File: config.mk
export PLATFORM = ihp-sg13g2
export DESIGN_NAME = snf_rxreq
export DESIGN_NICKNAME = d
export VERILOG_FILES = /design/src/rtl/snf_rxreq.sv
export SDC_FILE = /design/constraint.sdc
export NUM_CORES = 1
export LEC_CHECK = 0
export CAP_MARGIN = 20
export CORE_ASPECT_RATIO = 1.5
export CORE_UTILIZATION = 31
export DETAILED_ROUTE_END_ITERATION = 7
export DONT_BUFFER_PORTS = 1
export GPL_TIMING_DRIVEN = 0
export HOLD_SLACK_MARGIN = 0.12
export PLACE_DENSITY = 0.55
export RECOVER_POWER = 50
export SYNTH_ARGS = -nofsm -noshare
export SYNTH_HDL_FRONTEND = slang
export SYNTH_SLANG_ARGS = --single-unit
File: constraint.sdc
create_clock -name clock -period 1.69 [get_ports clock]
set_input_delay 0.338 -clock clock [delete_from_list [all_inputs] [get_ports clock]]
set_output_delay 0.338 -clock clock [all_outputs]
set_load 0.02 [all_outputs]
File: src/rtl/snf_rxreq.sv
// SN-F REQ-channel receiver: grants L-credits to the HN-F, accepts
// ReadNoSnp flits into a credit-sized FIFO and presents them to memory.
package snf_pkg;

  typedef struct packed {
    logic [6:0]  tgtid;
    logic [6:0]  srcid;
    logic [7:0]  txnid;
    logic [6:0]  returnnid;
    logic [5:0]  opcode;
    logic [2:0]  size;
    logic [47:0] addr;
    logic        expcompack;
  } reqflit_t;

  typedef struct packed {
    logic [47:0] addr;
    logic [2:0]  size;
    logic [7:0]  txnid;
    logic [6:0]  srcid;
    logic [6:0]  returnnid;
    logic        expcompack;
  } memreq_t;

  localparam logic [5:0] OP_LCRDRETURN = 6'h00;
  localparam logic [5:0] OP_READNOSNP  = 6'h04;

endpackage

module snf_rxreq
  import snf_pkg::*;
#(
  parameter int         NUM_CREDITS = 4,
  parameter logic [6:0] SNF_ID      = 7'h20
) (
  input  logic        clock,
  input  logic        reset,
  input  reqflit_t    RXREQFLIT,
  input  logic        RXREQFLITV,
  input  logic        RXREQFLITPEND,
  output logic        RXREQLCRDV,
  output logic        mem_req_valid,
  input  logic        mem_req_ready,
  output logic [47:0] mem_req_addr,
  output logic [2:0]  mem_req_size,
  output logic [7:0]  mem_req_txnid,
  output logic [6:0]  mem_req_srcid,
  output logic [6:0]  mem_req_returnnid,
  output logic        mem_req_expcompack,
  output logic        err_credit,
  output logic        err_tgtid,
  output logic        err_opcode,
  output logic [3:0]  credits_out
);

  localparam int PW = (NUM_CREDITS > 1) ?
                      $clog2(NUM_CREDITS) : 1;
  localparam logic [PW-1:0] LAST = PW'(NUM_CREDITS - 1);
  localparam logic [4:0]    LIMIT = 5'(NUM_CREDITS);

  logic [3:0]    tx_credits;
  logic [3:0]    tx_next;
  logic [3:0]    count;
  logic [3:0]    count_next;
  logic [PW-1:0] rd_ptr;
  logic [PW-1:0] wr_ptr;
  logic          lcrdv_next;

  logic has_credit;
  logic consume;
  logic is_return;
  logic bad_tgt;
  logic bad_op;
  logic push;
  logic pop;

  memreq_t fifo_mem [NUM_CREDITS];
  memreq_t wr_entry;
  memreq_t head;

  logic unused_pend;
  assign unused_pend = RXREQFLITPEND;

  function automatic logic [PW-1:0] bump(
    input logic [PW-1:0] p
  );
    return (p == LAST) ? '0 : p + PW'(1);
  endfunction

  // A grant seen this cycle is not yet usable by a same-cycle flit.
  always_comb begin
    has_credit = (tx_credits != 4'd0);
    consume    = RXREQFLITV & has_credit;
    is_return  = (RXREQFLIT.opcode == OP_LCRDRETURN);
    bad_tgt    = !is_return &
                 (RXREQFLIT.tgtid != SNF_ID);
    bad_op     = !is_return & !bad_tgt &
                 ((RXREQFLIT.opcode != OP_READNOSNP) |
                  (RXREQFLIT.size == 3'd7));
    push       = consume & !is_return &
                 !bad_tgt & !bad_op;
    pop        = (count != 4'd0) & mem_req_ready;
  end

  always_comb begin
    tx_next    = tx_credits + 4'(RXREQLCRDV) - 4'(consume);
    count_next = count + 4'(push) - 4'(pop);
    lcrdv_next = ({1'b0, tx_next} + {1'b0, count_next})
                 < LIMIT;
  end

  always_comb begin
    wr_entry.addr       = RXREQFLIT.addr;
    wr_entry.size       = RXREQFLIT.size;
    wr_entry.txnid      = RXREQFLIT.txnid;
    wr_entry.srcid      = RXREQFLIT.srcid;
    wr_entry.returnnid  = RXREQFLIT.returnnid;
    wr_entry.expcompack = RXREQFLIT.expcompack;
  end

  always_ff @(posedge clock) begin
    if (reset) begin
      tx_credits <= 4'd0;
      count      <= 4'd0;
      rd_ptr     <= '0;
      wr_ptr     <= '0;
      RXREQLCRDV <= 1'b0;
      err_credit <= 1'b0;
      err_tgtid  <= 1'b0;
      err_opcode <= 1'b0;
    end else begin
      tx_credits <= tx_next;
      count      <= count_next;
      RXREQLCRDV <= lcrdv_next;
      if (push) wr_ptr <= bump(wr_ptr);
      if (pop)  rd_ptr <= bump(rd_ptr);
      err_credit <= RXREQFLITV & !has_credit;
      err_tgtid  <= consume & bad_tgt;
      err_opcode <= consume & bad_op;
    end
  end

  always_ff @(posedge clock) begin
    if (push) fifo_mem[wr_ptr] <= wr_entry;
  end

  assign head = fifo_mem[rd_ptr];

  always_comb begin
    mem_req_valid      = (count != 4'd0);
    mem_req_addr       = head.addr;
    mem_req_size       = head.size;
    mem_req_txnid      = head.txnid;
    mem_req_srcid      = head.srcid;
    mem_req_returnnid  = head.returnnid;
    mem_req_expcompack = head.expcompack;
    credits_out        = tx_credits;
  end

endmodule

==> results of run 1 <==
[kinds of logic (layout without fill, tap and decap cells)]
group,Yosys count,after routing,share of synthesized area (%)
buf+inv,72,264,3.87
compound gates,24,24,0.907
mux,372,372,32.1
flops,314,314,60.1
xor+xnor,8,8,0.453
other cells,1,314,0.0283
simple gates,70,70,2.56
[layout make-up]
cell class / instances / share of cell area [%]
timing repair buffer: 148 / 11.0
tie: 314 / 6.58
clock buffer: 50 / 6.55
buffer: 57 / 4.53
multi-input combinational: 474 / 26.7
sequential: 314 / 44.4
inverter: 9 / 0.157
[Yosys cell counts]
| cell | n |
|---|---|
| nor3_2 | 2 |
| nand3b_1 | 1 |
| nand2b_1 | 4 |
| and2_1 | 2 |
| nor2_2 | 1 |
| nand4_1 | 3 |
| xnor2_1 | 7 |
| o21ai_1 | 6 |
| buf_2 | 15 |
| nor4_2 | 1 |
| or2_1 | 1 |
| buf_1 | 22 |
| nor2_1 | 21 |
| nor2b_1 | 2 |
| mux2_1 | 298 |
| a221oi_1 | 2 |
| buf_8 | 16 |
| nand2_1 | 9 |
| nor3_1 | 4 |
| nand3_1 | 7 |
| mux4_1 | 74 |
| buf_16 | 4 |
| tiehi | 1 |
| nor4_1 | 5 |
| xor2_1 | 1 |
| a21o_1 | 1 |
| nand2_2 | 1 |
| a21oi_1 | 15 |
| or4_1 | 2 |
| dfrbpq_1 | 314 |
| buf_4 | 6 |
| and3_1 | 3 |
| inv_1 | 9 |
| and4_1 | 1 |
[flip-flops by register name, indices dropped and copies added, names as in the netlist, named ones only]
signal       flops
credits_out      4
fifo_mem       296
rd_ptr           2
wr_ptr           2
count            4
RXREQLCRDV       1
err_tgtid        1
err_opcode       1
err_credit       1
[power groups by stage]
stage	Sequential (uW)	Clock (uW)	Combinational, uW
2_1_floorplan	10200	0	311
3_3_place_gp	10200	0	349
3_5_place_dp	10200	0	356
4_1_cts	10100	6670	434
5_1_grt	10100	6940	501
6_report	10100	6530	463
[what timing repair did]
| action | CTS | global route |
|---|---|---|
| endpoints found under the setup margin | 370 | 342 |
| resized for setup | 268 | 68 |
| setup buffers | 47 | 28 |
| hold buffers | 23 | 4 |
| hold endpoints to repair | 39 | 5 |
| pin swaps | 5 | 5 |
[metrics by stage]
step                      instances  hold slack [ns]  total power [uW]
final                          1366            0.194             17100
after global routing           1366            0.121             17500
after CTS                      1346            0.120             17200
after detailed placement       1226            0.309             10500
after global placement         1174            0.308             10500
after floorplan                1174            0.298             10500
[layout by cell type (no fill, tap or decap), types with 3 or more instances in the layout]
cell / n
nand4_1: 3
a21oi_1: 15
nand3_1: 7
buf_2: 16
and3_1: 3
nor3_1: 3
xnor2_1: 7
nor2_1: 21
mux2_1: 298
buf_16: 128
dfrbpq_1: 310
dlygate4sd3_1: 27
nor3_2: 3
nand2_1: 8
tiehi: 314
buf_8: 39
inv_1: 8
o21ai_1: 6
buf_1: 43
nand2b_1: 4
nor4_1: 4
dfrbpq_2: 4
mux4_1: 74
[layer usage]
layer | vias to the layer above | GRT usage (%) | share of wire, %
Metal3 | 39 | 10.2 | 44
Metal5 | - | 0 | 0
Metal2 | 3633 | 15.9 | 55
Metal4 | 0 | 0 | 0.37
Metal1 | 4243 | - | -
[path summary, 6_finish.rpt]
path | slack [ns] | end | depth (start not counted)
min reg2reg | 0.31 | fifo_mem[3][38] | 1
min | 0.19 | fifo_mem[1][13] | 1
max | 0.02 | RXREQLCRDV | 10
max reg2reg | 0.02 | RXREQLCRDV | 10
==> flow_summary.ini, run 1 <==
[run_status]
outcome = complete, no violations

[pwr]
pwr-share-comb_pct = 2.7
power.internal_uw = 14700
pwr-share-clk_pct = 38.2
p_sw_uw = 2450
sequentialPowerShare_pct = 59.1
p_per_area_nw_per_um2 = 494
switching_share_pct = 14.3
power.leakage_uw = 3.26
vdd_drop_max_uv = 5360

[place]
place_area_sq_um = 28300
hpwlAfterDp_um = 37400
place_congestion = 0.494
pre_cts_ws_ns = -1.43
portBuffers = 0

[timing]
setup_viol = 0
finalWorstSetupSlack_ns = 0.0194
slew_headroom_pct = 86.9
post-route-min-period_ns = 1.67
skew_ns = 0.00486
rsz0062_at_grt = yes
report.final.hold_viol_count = 0
timing.fmax_ghz = 0.599
drv_fanout = 0
finalCritPeriodShare_pct = 98.9
worstMarginPinSlew_ns = 0.328
tns_ns = 0
final_max_slew_viol_count = 0

[cts]
cts-buffers-inserted = 49
cts_tree = done
clock-root-buffer = buf_16
clk_pin_slew_ns = 0.03
clock_path_buffers = 3
cts_htree_levels = 3
clock_latency_ns = 0.27
numClockSinks = 314

[floorplan]
die_w_um = 270
die_area_sq_um = 104000
tap_cells = 0
core-area_sq_um = 81500
initial_utilization_pct = 31.4
rows = 92
die_y_um = 387
io_pins = 175

[yosys]
yosysSeqAreaShare_pct = 60.1
synth_area_per_cell_sq_um = 29.7
yosys_warnings = 1
synthCells = 861
ys_ff_latch = 314
synthTopCellsByArea = dfrbpq_1 (60%), mux2_1 (21%), mux4_1 (11%)
yosys.area.top_type_share_pct = 60.1
synth_area_leader_cell = dfrbpq_1
synth_area_sq_um = 25600
yosysUniqueCellTypes = 34

[setup_path]
cp_top_family = simple AND/OR/NAND/NOR gates
critical_path_required_ns = 1.83
cp_num_buf_inv = 3
cp_data_arrival_time_ns = 1.81
crit_chain = buf_8 -> or4_1 -> and4_2 -> and2_2 -> buf_1 -> buf_8 -> nand3_1 -> mux2_1 -> o21ai_1 -> nor3_2
crit_top_cell = buf_8
critPathSlowestCell = dfrbpq_2
start_kind = register
endpoint_kind = register
r2r-start = credits_out[0]
critPathKind = reg2reg
startpoint = credits_out[0]
cp_slowest_stage_delay_ns = 0.24
path_max_fanout = 7

[flow_run]
cap_viol_max_count = 0

[drt]
firstDrtPassIters = 4
wl_metal2_um = 28100
wl_per_cell_um = 37.2
drt-initial-drc-count = 256
metal3_length_um = 22600
via_per_inst = 5.79
routed-wl-metal4_um = 187
routed_wl_um = 50800
vias = 7915
drc = 0
ant_nets = 0

[final_layout]
diodes = 0
nNetsFinal = 1459
regArea_sq_um = 15400
stdcell_area_sq_um = 34600
fillerInstances = 4526
drive_gt1_share_pct = 14.6
area_growth_pct = 35.2
final_core_util_pct = 42.5
multi_input_area_sq_um = 9260

[global_routing]
grt_pass1_vias = 8903
grt_max_degree = 9
track_usage_pct = 6.39
grt_antenna_before_repair = 0
grt_pass1_wl_um = 73800
overflow = 0

[worst_hold_path]
holdCritStartpoint = RXREQFLIT[78]
hold_class = in2reg
No activity file was read; power rests on OpenSTA's default activity.
==> run 2, diff against run 1 <==
Settings changed: CORE_ASPECT_RATIO 1.5 to 1.75.
==> flow_summary.ini, run 2 (synthesized netlist as in run 1, its figures left out) <==
[timing]
tns_ns = 0
setup_viol = 0
drv_fanout = 0
finalCritPeriodShare_pct = 95.3
post-route-min-period_ns = 1.61
whs_ns = 0.177
slew_headroom_pct = 87.1
rsz0062_at_grt = yes
report.final.hold_viol_count = 0
skew_ns = 0.00567
worstMarginPinSlew_ns = 0.323
timing.fmax_ghz = 0.621
final_max_slew_viol_count = 0

[setup_path]
cp_slowest_stage_delay_ns = 0.22
endpoint_kind = register
crit_top_cell = buf_8
reg2reg_slack_ns = 0.08
start_kind = register
critical_path_required_ns = 1.84
cp_data_arrival_time_ns = 1.76
cp_top_family = buffers and inverters
cp_num_buf_inv = 6
critPathSlowestCell = dfrbpq_2
path_max_fanout = 8
critPathKind = reg2reg
crit_chain = buf_8 -> buf_16 -> or4_1 -> and4_1 -> nand2_2 -> nor3_2 -> buf_8 -> buf_8 -> buf_2 -> buf_8 -> mux2_1

[floorplan]
tap_cells = 0
die_y_um = 415
io_pins = 175
rows = 100
die_w_um = 252
initial_utilization_pct = 31.2
die_area_sq_um = 105000
core-area_sq_um = 82000

[final_layout]
diodes = 0
drive_gt1_share_pct = 13.1
largest_register = fifo_mem
nNetsFinal = 1401
final_common_cell = tiehi
mostFrequentLayoutCells = tiehi (314), dfrbpq_1 (309), mux2_1 (298)
area_growth_pct = 27.5
largest_register_ffs = 296

[drt]
ant_nets = 0
via_per_inst = 5.94
vias = 7765
wl_per_cell_um = 38.5
drt-initial-drc-count = 310
firstDrtPassIters = 4
routed_wl_um = 50400
drc = 0

[run_status]
outcome = complete, no violations

[worst_hold_path]
hold_class = in2reg

[global_routing]
overflow = 0
track_usage_pct = 6.34
grt_antenna_before_repair = 0
grt_pass1_wl_um = 72900
grt_max_degree = 9
grt_pass1_vias = 8666

[cts]
clock-root-buffer = buf_16
clock_latency_ns = 0.27
clk_pin_slew_ns = 0.03
numClockSinks = 314
clock_path_buffers = 3
cts-buffers-inserted = 49
cts_htree_levels = 3
cts_tree = done

[place]
place_congestion = 0.524
hpwlAfterDp_um = 37400
portBuffers = 0

[pwr]
vdd_drop_max_uv = 10000
p_per_area_nw_per_um2 = 523
power.leakage_uw = 3.35

[flow_run]
cap_viol_max_count = 0
## run 2: cell types whose count changed in the layout (fill, tap and decap cells not counted), sizes merged
cell | before | now
buf | 228 | 194
dlygate4sd3 | 27 | 3
## run 2: where the power goes
part,switching [uW],internal [uW]
combinational,189,215
clock,2270,4300
sequential,13.9,10100
## run 2: layout make-up
cell class                      instances  area, sq um
Buffer                                 61         1350
Clock buffer                           50         2270
Fill cell                            4698        49300
Inverter                                9         50.8
Multi-Input combinational cell        474         9240
Sequential cell                       314        15400
Tie cell                              314         2280
Timing Repair Buffer                   86         2090
## run 2: stage by stage
step	util [%]	worst slack, ns	power (uW)	instances	area (sq um)
2_1_floorplan	-	0.130	10500	1174	27900
3_3_place_gp	34.0	-0.324	10500	1174	27900
3_5_place_dp	34.5	-1.11	10500	1226	28300
4_1_cts	39.4	-0.0191	17200	1298	32300
5_1_grt	39.8	-0.0612	17500	1308	32700
6_report	39.8	0.0789	17100	1308	32700
## run 2: repair_timing
item	4_1_cts	5_1_grt
pin swaps	5	5
gates resized for setup	203	32
hold buffers	0	3
endpoints found under the setup margin	357	275
hold endpoints to repair	0	2
setup buffers	23	9
## run 2: worst paths after layout
check,start,cells after the start,to
max,credits_out[2],11,fifo_mem[2][30]
min,RXREQFLIT[54],2,err_tgtid
max reg2reg,credits_out[2],11,fifo_mem[2][30]
min reg2reg,fifo_mem[2][60],1,fifo_mem[2][60]
## run 2: per-layer routing
| metal | vias to the layer above | GRT usage [%] | wire, um |
|---|---|---|---|
| Metal1 | 4121 | - | - |
| Metal3 | 36 | 10.3 | 22900 |
| Metal4 | 0 | 0 | 104 |
| Metal5 | - | 0 | 0 |
| Metal2 | 3608 | 15.6 | 27400 |
## run 2: worst register-to-register path, stage by stage (launching register included)
cell and delay [ns]:
dfrbpq_2 0.22, buf_8 0.09, buf_16 0.07, or4_1 0.09, and4_1 0.17, nand2_2 0.10
nor3_2 0.14, buf_8 0.11, buf_8 0.10, buf_2 0.13, buf_8 0.11, mux2_1 0.16
==> run 3, diff against run 2 <==
Settings changed: CORE_UTILIZATION 31 to 50, PLACE_DENSITY 0.55 to 0.77.
==> flow_summary.ini, run 3 (synthesized netlist as in run 1, its figures left out) <==
[run_status]
outcome = complete, no violations

[floorplan]
die_w_um = 206
die_area_sq_um = 68900
core-area_sq_um = 50200
initial_utilization_pct = 51.0
tap_cells = 0
rows = 78
die_y_um = 334
io_pins = 175

[pwr]
switching_share_pct = 14.0
p_sw_uw = 2370
sequentialPowerShare_pct = 59.5
pwr-share-clk_pct = 38.1
vdd_drop_max_uv = 7450
p_per_area_nw_per_um2 = 512
pwr-share-comb_pct = 2.4
power.internal_uw = 14600
power.leakage_uw = 1.38

[final_layout]
nNetsFinal = 1414
drive_gt1_share_pct = 13.7
fillerInstances = 2040
diodes = 0
largest_register_ffs = 296
final_core_util_pct = 66.0
mostFrequentLayoutCells = tiehi (314), dfrbpq_1 (310), mux2_1 (298)
instances_no_fill = 1321
area_growth_pct = 29.4
final_common_cell = tiehi
largest_register = fifo_mem

[cts]
clock_path_buffers = 3
cts_htree_levels = 3
cts_tree = done
clock_latency_ns = 0.27
numClockSinks = 314
cts-buffers-inserted = 49
clk_pin_slew_ns = 0.02
postCtsHoldBufs = 0
clock-root-buffer = buf_16

[global_routing]
grt_antenna_before_repair = 0
grt_pass1_wl_um = 68700
track_usage_pct = 8.96
grt_max_degree = 9
grt_pass1_vias = 8743
overflow = 0

[place]
portBuffers = 0
hpwlAfterDp_um = 34000
place_congestion = 0.508
dp.cells = 1226

[drt]
drc = 0
vias = 7924
routed_wl_um = 46300
via_per_inst = 6.00
wl_per_cell_um = 35.1
ant_nets = 0
firstDrtPassIters = 4
drt-initial-drc-count = 356

[worst_hold_path]
hold_class = in2reg
holdCritStartpoint = RXREQFLIT[54]
min_path_cells = 2
hold_end = err_tgtid

[timing]
post-route-min-period_ns = 1.69
report.final.hold_viol_count = 0
rsz0062_at_grt = yes
timing.fmax_ghz = 0.593
slew_headroom_pct = 87.4
final_max_slew_viol_count = 0
tns_ns = 0
worstMarginPinSlew_ns = 0.317
finalCritPeriodShare_pct = 99.8
skew_ns = 0.00657
drv_fanout = 0
whs_ns = 0.172
setup_viol = 0

[setup_path]
critical_path_required_ns = 1.83
reg2reg_slack_ns = 0.003
start_kind = register
critPathKind = reg2reg
worst_r2r_path_depth = 13
startpoint = credits_out[2]
path_max_fanout = 8
cp_data_arrival_time_ns = 1.83
endpoint_kind = register
r2r-start = credits_out[2]
timing.rr.end = fifo_mem[1][42]

[flow_run]
cap_viol_max_count = 0
## run 3: cell count changes in the layout (fill, tap and decap cells not counted), moves of 2 or more
cell,delta
buf_16,+11
buf_1,+8
buf_2,-3
dlygate4sd3_1,-3
buf_4,+2
buf_8,-2
## run 3: routing by layer
layer,wire (um),track usage (%),up-vias
Metal1,-,-,4149
Metal2,27400,23.9,3687
Metal3,18300,13.0,88
Metal4,645,0.0316,0
Metal5,0,0,-
## run 3: area by class of cell
type | instances | area, sq um | area share, %
clock buffer | 50 | 2270 | 6.84
sequential | 314 | 15400 | 46.4
inverter | 9 | 54.4 | 0.164
multi-input combinational | 474 | 9240 | 27.9
buffer | 61 | 1440 | 4.35
timing repair buffer | 99 | 2460 | 7.43
tie | 314 | 2280 | 6.88
## run 3: critical path, cell delays in order, from the launching register on
cell,delay [ns]
dfrbpq_2,0.23
buf_8,0.10
buf_16,0.06
or4_1,0.09
and4_2,0.22
and2_2,0.13
buf_1,0.08
nand2_2,0.06
nor2_2,0.08
buf_8,0.09
buf_16,0.08
buf_16,0.08
buf_16,0.07
mux2_1,0.17
## run 3: timing repair
item                                    in CTS  in global routing
gates resized for setup                    209                 45
endpoints found under the setup margin     366                308
pin swaps                                    5                  6
setup buffers                               23                 27
## run 3: how the worst max path moves through the flow
stage | endpoint | slack [ns] | cells after the start
6_report | fifo_mem[1][42] | 0.003 | 13
5_1_grt | fifo_mem[1][42] | -0.11 | 13
4_1_cts | fifo_mem[0][61] | -0.06 | 13
3_5_place_dp | fifo_mem[0][21] | -1.15 | 13
3_3_place_gp | mem_req_addr[35] | -0.28 | 4
2_1_floorplan | fifo_mem[1][64] | 0.13 | 9
## run 3: power groups by stage
| stage | registers [uW] | logic [uW] | clock network, uW |
|---|---|---|---|
| 2_1_floorplan | 10200 | 311 | 0 |
| 3_3_place_gp | 10200 | 341 | 0 |
| 3_5_place_dp | 10200 | 349 | 0 |
| 4_1_cts | 10100 | 378 | 6530 |
| 5_1_grt | 10100 | 433 | 6800 |
| 6_report | 10100 | 401 | 6470 |
## run 3: per-stage QoR
stage / instance area [sq um] / setup WS [ns] / power [uW]
floorplan: 27900 / 0.130 / 10500
detailed placement: 28300 / -1.15 / 10500
finish: 33100 / 0.00298 / 17000
CTS: 32500 / -0.0643 / 17000
global placement: 27900 / -0.281 / 10500
global route: 33100 / -0.110 / 17300
